File: config.mk
export PLATFORM = ihp-sg13g2
export DESIGN_NAME = aud_recorder
export DESIGN_NICKNAME = d
export VERILOG_FILES = /design/src/rtl/aud_pkg.sv /design/src/rtl/aud_i2s_shift.sv /design/src/rtl/aud_recorder.sv
export SDC_FILE = /design/constraint.sdc
export NUM_CORES = 1
export LEC_CHECK = 0
export BUFFER_PORTS_ARGS = -buffer_cell sg13g2_buf_1
export CAP_MARGIN = 5
export CELL_PAD_IN_SITES_DETAIL_PLACEMENT = 0
export CELL_PAD_IN_SITES_GLOBAL_PLACEMENT = 2
export CORE_UTILIZATION = 39
export DETAILED_ROUTE_END_ITERATION = 12
export PLACE_DENSITY = 0.86
export REMOVE_ABC_BUFFERS = 1
export SLEW_MARGIN = 10
export SYNTH_ARGS = -nofsm -noshare
export SYNTH_HDL_FRONTEND = slang
export SYNTH_SLANG_ARGS = --single-unit
export TNS_END_PERCENT = 10
File: constraint.sdc
create_clock -name i_clk -period 1.4 [get_ports i_clk]
set_input_delay 0.28 -clock i_clk [delete_from_list [all_inputs] [get_ports i_clk]]
set_output_delay 0.28 -clock i_clk [all_outputs]
set_load 0.01 [all_outputs]
File: src/rtl/aud_pkg.sv
// Shared types and default widths for the audio recorder/player datapath.
package aud_pkg;
    localparam int AUD_SAMPLE_W = 16;
    localparam int AUD_ADDR_W   = 20;

    typedef enum logic [2:0] {
        S_IDLE,
        S_WAIT,
        S_SHIFT,
        S_WRITE,
        S_PAUSE
    } rec_state_t;
endpackage

File: src/rtl/aud_i2s_shift.sv
// I2S single-channel deserializer: LRC edge detect, bit counter and MSB-first shifter.
module aud_i2s_shift
    import aud_pkg::*;
#(
    parameter int   SAMPLE_W    = AUD_SAMPLE_W,
    parameter logic CAPTURE_LRC = 1'b0
) (
    input  logic                i_clk,
    input  logic                i_rst_n,
    input  logic                i_lrc,
    input  logic                i_data,
    input  logic                i_en,
    output logic                o_edge,
    output logic                o_done,
    output logic [SAMPLE_W-1:0] o_sample
);
    localparam int CNT_W = $clog2(SAMPLE_W);

    logic                lrc_d_reg;
    logic [CNT_W-1:0]    cnt_reg;
    logic [SAMPLE_W-2:0] shift_reg;

    always_ff @(posedge i_clk or negedge i_rst_n) begin
        if (!i_rst_n) begin
            lrc_d_reg <= 1'b0;
            cnt_reg   <= '0;
            shift_reg <= '0;
        end else begin
            lrc_d_reg <= i_lrc;
            if (i_en) begin
                shift_reg <= o_sample[SAMPLE_W-2:0];
                cnt_reg   <= cnt_reg + CNT_W'(1);
            end else begin
                cnt_reg   <= '0;
            end
        end
    end

    // The final bit is merged combinationally so the full word is ready on o_done.
    assign o_sample = {shift_reg, i_data};
    assign o_done   = i_en && (cnt_reg == CNT_W'(SAMPLE_W - 1));
    assign o_edge   = (i_lrc != lrc_d_reg) && (i_lrc == CAPTURE_LRC);
endmodule

File: src/rtl/aud_recorder.sv
// Record/pause/stop controller: captures one I2S channel and writes each sample to SRAM.
module aud_recorder
    import aud_pkg::*;
#(
    parameter int                SAMPLE_W    = AUD_SAMPLE_W,
    parameter int                ADDR_W      = AUD_ADDR_W,
    parameter logic [ADDR_W-1:0] MAX_ADDR    = {ADDR_W{1'b1}},
    parameter logic              CAPTURE_LRC = 1'b0
) (
    input  logic                i_clk,
    input  logic                i_rst_n,
    input  logic                i_lrc,
    input  logic                i_data,
    input  logic                i_start,
    input  logic                i_pause,
    input  logic                i_stop,
    output logic [ADDR_W-1:0]   o_address,
    output logic [SAMPLE_W-1:0] o_data,
    output logic                o_wr,
    output logic                o_busy,
    output logic                o_paused,
    output logic                o_full,
    output logic [ADDR_W-1:0]   o_last_addr
);
    rec_state_t          state_reg, state_next;
    logic [ADDR_W-1:0]   address_reg, address_next;
    logic [ADDR_W-1:0]   last_reg, last_next;
    logic [SAMPLE_W-1:0] data_reg, data_next;
    logic                full_reg, full_next;

    logic                shift_en;
    logic                cap_edge;
    logic                shift_done;
    logic [SAMPLE_W-1:0] shift_sample;

    assign shift_en = (state_reg == S_SHIFT);

    aud_i2s_shift #(
        .SAMPLE_W    (SAMPLE_W),
        .CAPTURE_LRC (CAPTURE_LRC)
    ) u_shift (
        .i_clk    (i_clk),
        .i_rst_n  (i_rst_n),
        .i_lrc    (i_lrc),
        .i_data   (i_data),
        .i_en     (shift_en),
        .o_edge   (cap_edge),
        .o_done   (shift_done),
        .o_sample (shift_sample)
    );

    always_ff @(posedge i_clk or negedge i_rst_n) begin
        if (!i_rst_n) begin
            state_reg   <= S_IDLE;
            address_reg <= '0;
            last_reg    <= '0;
            data_reg    <= '0;
            full_reg    <= 1'b0;
        end else begin
            state_reg   <= state_next;
            address_reg <= address_next;
            last_reg    <= last_next;
            data_reg    <= data_next;
            full_reg    <= full_next;
        end
    end

    always_comb begin
        state_next   = state_reg;
        address_next = address_reg;
        last_next    = last_reg;
        data_next    = data_reg;
        full_next    = full_reg;
        case (state_reg)
            S_IDLE: begin
                if (i_start && !i_stop) begin
                    state_next   = S_WAIT;
                    address_next = '0;
                    last_next    = '0;
                    full_next    = 1'b0;
                end
            end
            S_WAIT: begin
                if (i_stop)        state_next = S_IDLE;
                else if (i_pause)  state_next = S_PAUSE;
                else if (cap_edge) state_next = S_SHIFT;
            end
            S_SHIFT: begin
                if (i_stop)       state_next = S_IDLE;
                else if (i_pause) state_next = S_PAUSE;
                else if (shift_done) begin
                    state_next = S_WRITE;
                    data_next  = shift_sample;
                end
            end
            S_WRITE: begin
                // The write always completes; stop/pause only choose where to go afterwards.
                last_next = address_reg;
                if (address_reg == MAX_ADDR) begin
                    full_next  = 1'b1;
                    state_next = S_IDLE;
                end else begin
                    address_next = address_reg + ADDR_W'(1);
                    if (i_stop)       state_next = S_IDLE;
                    else if (i_pause) state_next = S_PAUSE;
                    else              state_next = S_WAIT;
                end
            end
            S_PAUSE: begin
                if (i_stop)                 state_next = S_IDLE;
                else if (i_start && !i_pause) state_next = S_WAIT;
            end
            default: state_next = S_IDLE;
        endcase
    end

    assign o_address   = address_reg;
    assign o_data      = data_reg;
    assign o_last_addr = last_reg;
    assign o_full      = full_reg;
    assign o_wr        = (state_reg == S_WRITE);
    assign o_busy      = (state_reg == S_WAIT) || (state_reg == S_SHIFT) || (state_reg == S_WRITE);
    assign o_paused    = (state_reg == S_PAUSE);
endmodule

==> impl_metrics.yaml, run 1 <==
clocking:
  cts_buffer_depth: 2
  htreeDepth: 4
  cts.sinks: 80
  cts_tree: "done"
  clkTransAtPathRegs_ps: 30
  numCtsBuffers: 17
  clock_latency_ps: 330
  root_buffer: "buf_4"
pwr:
  cell_internal_pwr_mw: 4.46
  p_sw_frac: 0.186
  p_sw_mw: 1.02
  leakage_nw: 560
  cellPowerDensity_nw_per_um2: 702
  power_frac_seq: 0.630
  combPwrFrac: 0.110
  p_clk_frac: 0.260
  vdd_drop_max_mv: 9.60
route:
  wl_metal3_um: 5230
  firstDrtPassIters: 5
  via_per_inst: 5.94
  routed-wl-metal4_um: 184
  drtIter0Drc: 155
  wl_metal2_um: 6350
  num_vias: 2750
  wirelength_um: 11800
  ant_nets: 0
  wl_per_cell_um: 25.4
  drc: 0
  highest_layer: "Metal5"
final_layout:
  finalNetCount: 472
  num_antenna_cells: 0
  nFillCells: 915
  design_area_um2: 7800
  drive_gt1_frac: 0.0821
  stdcell_count: 463
  syn_to_final_growth_pct: 18.8
yosys:
  synth-warning-count: 1
  ys_types: 30
  yosysMostFrequentCell: "dfrbpq_1"
  synth_top_area_cell: "dfrbpq_1"
  synth_area_um2: 6560
  ys_top_cells_by_area: "dfrbpq_1 60%, mux2_1 9.7%, a22oi_1 3.6%, inv_1 2.7%, nand3_1 2.3%"
  synthTopCellsByCount: "80 x dfrbpq_1, 35 x mux2_1, 33 x inv_1"
  syn_inst: 332
  synth.top_cell.area_share: 0.597
  syn_area_per_cell_um2: 19.8
  ys_seq_area_frac: 0.597
  ys_seq_elements: 80
  synthFlopType: "dfrbpq_1"
grt:
  grt_pass1_wl_um: 19000
  track_usage: 0.0620
  grt_max_degree: 17
  gr-total-overflow: 0
  antenna_found_initial: 0
  grt_pass1_vias: 2906
place:
  gp_congestion: 0.481
  place_hpwl_um: 9120
  dpl-instance-area_um2: 7370
  place_inst: 443
  dp_slack_ps: 45.4
  portBuffers: 66
setup_path:
  path_class: "flop to output pin"
  arrival_ps: 1020
  cp-end-kind: "output pin"
  worstSetupStartpointType: "flop"
  required_ps: 1120
  crit_path_max_fanout: 8
timing:
  hold_viol: 0
  slew_violations: 0
  fmax_mhz: 768
  worstMarginPinSlew_ps: 221
  setup_viol: 0
  worst_slack_ps: 97.1
  rsz0062_at_grt: "false"
  finalCritPeriodShare: 0.931
  drv_fanout: 1
  layout_min_cycle_time_ps: 1300
  tns_ps: 0
  slew_headroom: 0.912
  skew_ps: 3.15
floorplan:
  die_width_um: 165
  nWellTaps: 0
  start_util: 0.408
  core_um2: 16100
  rows: 33
  ios: 67
  die_area_um2: 27100
  die_h_um: 165
hold_path:
  hold_class: "input port to flop"
flow_run:
  maxCapViolations: 0
outcome:
  status: "finished, violations left"
  violations: "max-fanout violations"
## placed cells by master (no fill, tap or decap), types with 8 or more instances in the layout
| cell type | instances |
|---|---|
| nor2_1 | 17 |
| dfrbpq_1 | 79 |
| inv_1 | 32 |
| nor2b_1 | 10 |
| nand3_1 | 17 |
| nand2_1 | 18 |
| nor3_1 | 8 |
| o21ai_1 | 11 |
| buf_8 | 18 |
| a22oi_1 | 22 |
| mux2_1 | 35 |
| a21o_1 | 8 |
| buf_1 | 117 |
| buf_2 | 10 |
| a21oi_1 | 15 |
## power by group through the flow
stage | logic (mW) | registers [mW] | clock network, mW
2_1_floorplan | 0.255 | 3.53 | 0
3_3_place_gp | 0.599 | 3.47 | 0
3_5_place_dp | 0.608 | 3.48 | 0
4_1_cts | 0.611 | 3.45 | 1.46
5_1_grt | 0.690 | 3.46 | 1.56
6_report | 0.603 | 3.45 | 1.42
## per-layer routing
layer	vias to the layer above	GRT usage
Metal1	1488	-
Metal2	1221	0.155
Metal3	38	0.0986
Metal4	3	0
Metal5	-	0
## final timing paths
kind / startpoint / end / slack (ps) / cells after the start
worst max-delay path: state_reg[0] / o_wr / 100 / 4
worst min-delay path: i_lrc / u_shift.lrc_d_reg / 50 / 1
worst max register to register: state_reg[0] / o_address[1] / 100 / 7
worst min register to register: state_reg[2] / state_reg[1] / 280 / 1
max in group asynchronous: i_rst_n / o_address[11] / 740 / 3
min in group asynchronous: i_rst_n / o_last_addr[7] / 260 / 1
## critical path, cell delays in order, from the launching register on
cell	delay, ps
dfrbpq_1	230
nand3b_1	140
inv_2	120
buf_8	110
buf_1	90
## per-stage QoR
step	util	hold WS (ps)	power, mW
after global placement	0.458	280	4.07
after detailed placement	0.458	275	4.09
after CTS	0.482	33.1	5.52
after global routing	0.484	11.5	5.71
final	0.484	47.2	5.47
after floorplan	-	283	3.78
## kinds of logic (layout without fill, tap and decap cells)
| group | after synthesis | count (layout) | share of synthesized area |
|---|---|---|---|
| DFF | 80 | 80 | 0.597 |
| AOI/OAI and AO/OA | 59 | 59 | 0.0944 |
| and+or+nand+nor | 105 | 105 | 0.149 |
| xor gates and xnor gates | 3 | 3 | 0.00663 |
| muxes | 35 | 35 | 0.0968 |
| buffers and inverters | 50 | 181 | 0.0558 |
## final cells by class
cell class | instances | area, µm² | share of cell area
clock buffers | 17 | 392 | 0.0502
inverters | 33 | 181 | 0.0233
multi-input cells | 202 | 2290 | 0.294
flip-flops and latches | 80 | 3920 | 0.503
repair buffers | 131 | 1020 | 0.130
## timing repair
action,4_1_cts,5_1_grt
resized for setup,1,3
hold buffers,0,0
pin swaps,0,3
setup buffers,1,2
setup endpoints to repair,1,8
Power figures use the tool's default switching activity.
==> inputs of run 2 (changes only) <==
--- a/config.mk
+++ b/config.mk
@@ -6,12 +6,11 @@
 export NUM_CORES = 1
 export LEC_CHECK = 0
 export BUFFER_PORTS_ARGS = -buffer_cell sg13g2_buf_1
-export CAP_MARGIN = 5
 export CELL_PAD_IN_SITES_DETAIL_PLACEMENT = 0
 export CELL_PAD_IN_SITES_GLOBAL_PLACEMENT = 2
 export CORE_UTILIZATION = 39
 export DETAILED_ROUTE_END_ITERATION = 12
-export PLACE_DENSITY = 0.86
+export PLACE_DENSITY_LB_ADDON = 0.1
 export REMOVE_ABC_BUFFERS = 1
 export SLEW_MARGIN = 10
 export SYNTH_ARGS = -nofsm -noshare
==> impl_metrics.yaml, run 2 (synthesis gave the netlist of run 1 again) <==
outcome:
  status: "finished, violations left"
  violations: "max-fanout violations"
place:
  place_inst: 447
  dp_slack_ps: 67.3
  portBuffers: 66
  gp_congestion: 0.480
  place_hpwl_um: 9470
setup_path:
  arrival_ps: 1510
  cp-end-kind: "flop"
  crit_path_max_fanout: 4
  worstSetupStartpointType: "flop"
  critPathBufInv: 0
  path_class: "flop to flop"
  crit_chain: "nand3_1 > or4_1 > nor4_2 > nand4_1 > mux2_1"
  required_ps: 1610
  cp_top_family: "simple AND/OR/NAND/NOR gates"
  r2r_start: "o_address[0]"
  slowest_delay_ps: 290
  slowest_stage: "or4_1"
  r2r_slack_ps: 100
  reg2regPathDepth: 5
  rr_endpoint: "o_address[16]"
pwr:
  p_total_mw: 5.49
  vdd_drop_max_mv: 6.17
  cellPowerDensity_nw_per_um2: 705
  leakage_nw: 559
timing:
  hold_slack_ps: 44.3
  worstMarginPinSlew_ps: 285
  drv_fanout: 1
  worst_slack_ps: 103
  skew_ps: 3.39
  hold_viol: 0
  slew_headroom: 0.886
  finalCritPeriodShare: 0.927
  setup_viol: 0
  tns_ps: 0
  fmax_mhz: 771
  slew_violations: 0
  layout_min_cycle_time_ps: 1300
  rsz0062_at_grt: "false"
clocking:
  root_buffer: "buf_4"
  cts_tree: "done"
  numCtsBuffers: 17
  cts_buffer_depth: 2
  cts.sinks: 80
  clock_latency_ps: 330
  hold_buffers: 0
  clkTransAtPathRegs_ps: 30
  htreeDepth: 4
final_layout:
  drive_gt1_frac: 0.0776
  stdcell_count: 464
  final_common_cell: "buf_1"
  syn_to_final_growth_pct: 18.7
  layout_common_cells: "121 x buf_1, 77 x dfrbpq_1, 35 x mux2_1, 32 x inv_1, 22 x a22oi_1"
  num_antenna_cells: 0
  finalNetCount: 473
grt:
  track_usage: 0.0633
  antenna_found_initial: 0
  grt_max_degree: 17
  gr-total-overflow: 0
  grt_pass1_vias: 2968
  grt_pass1_wl_um: 19400
route:
  wl_per_cell_um: 26.0
  wirelength_um: 12000
  wl_metal3_um: 5640
  drc: 0
  via_per_inst: 5.91
  num_vias: 2742
  firstDrtPassIters: 4
  wl_metal2_um: 6320
  routed-wl-metal4_um: 80
  drtIter0Drc: 86
  ant_nets: 0
floorplan:
  ios: 67
  start_util: 0.408
  die_h_um: 165
  die_width_um: 165
  rows: 33
  core_um2: 16100
  nWellTaps: 0
  die_area_um2: 27100
hold_path:
  hold_path.startpoint: "i_lrc"
  holdPathStages: 1
  hold_class: "input port to flop"
  hold_end: "u_shift.lrc_d_reg"
flow_run:
  maxCapViolations: 0
-- run 2: changes by cell type in the layout (fill, tap and decap cells not counted), sizes merged --
cell,previous run,this run
buf,148,149
-- run 2: power breakdown --
part	internal [mW]	switching [mW]	total [mW]
Clock	0.860	0.578	1.44
Combinational	0.239	0.356	0.595
Sequential	3.36	0.0959	3.45
Total	4.46	1.03	5.49
-- run 2: worst max-delay path by stage --
stage,depth (start not counted),slack [ps],end,startpoint
floorplan,5,-540,o_address[1],state_reg[1]
global placement,8,80,o_address[2],i_start
detailed placement,8,70,o_address[2],i_stop
CTS,4,60,o_paused,state_reg[2]
global route,4,7,o_wr,state_reg[0]
finish,5,100,o_address[16],o_address[0]
-- run 2: cell type report --
cell class	count	area [µm²]
Timing Repair Buffer	132	1010
Fill cell	939	8320
Clock buffer	17	392
Sequential cell	80	3920
Inverter	33	181
Multi-Input combinational cell	202	2280
-- run 2: what timing repair did --
item | 4_1_cts | 5_1_grt
endpoints found under the setup margin | 1 | 6
gates resized for setup | 1 | 4
pin swaps | 1 | 1
setup buffers | 1 | 0
hold endpoints to repair | 0 | 0
gates cloned | 0 | 0
-- run 2: metal layers --
layer	vias up	GRT usage	part of all wire
Metal1	1496	-	-
Metal2	1230	0.151	0.52
Metal3	16	0.106	0.47
Metal4	0	0.000337	0.0066
Metal5	-	0	0
-- run 2: metrics by stage --
step / area, µm² / utilization
after floorplan: 6380 / -
after global placement: 7390 / 0.459
after detailed placement: 7390 / 0.459
after CTS: 7780 / 0.483
after global routing: 7790 / 0.484
final: 7790 / 0.484
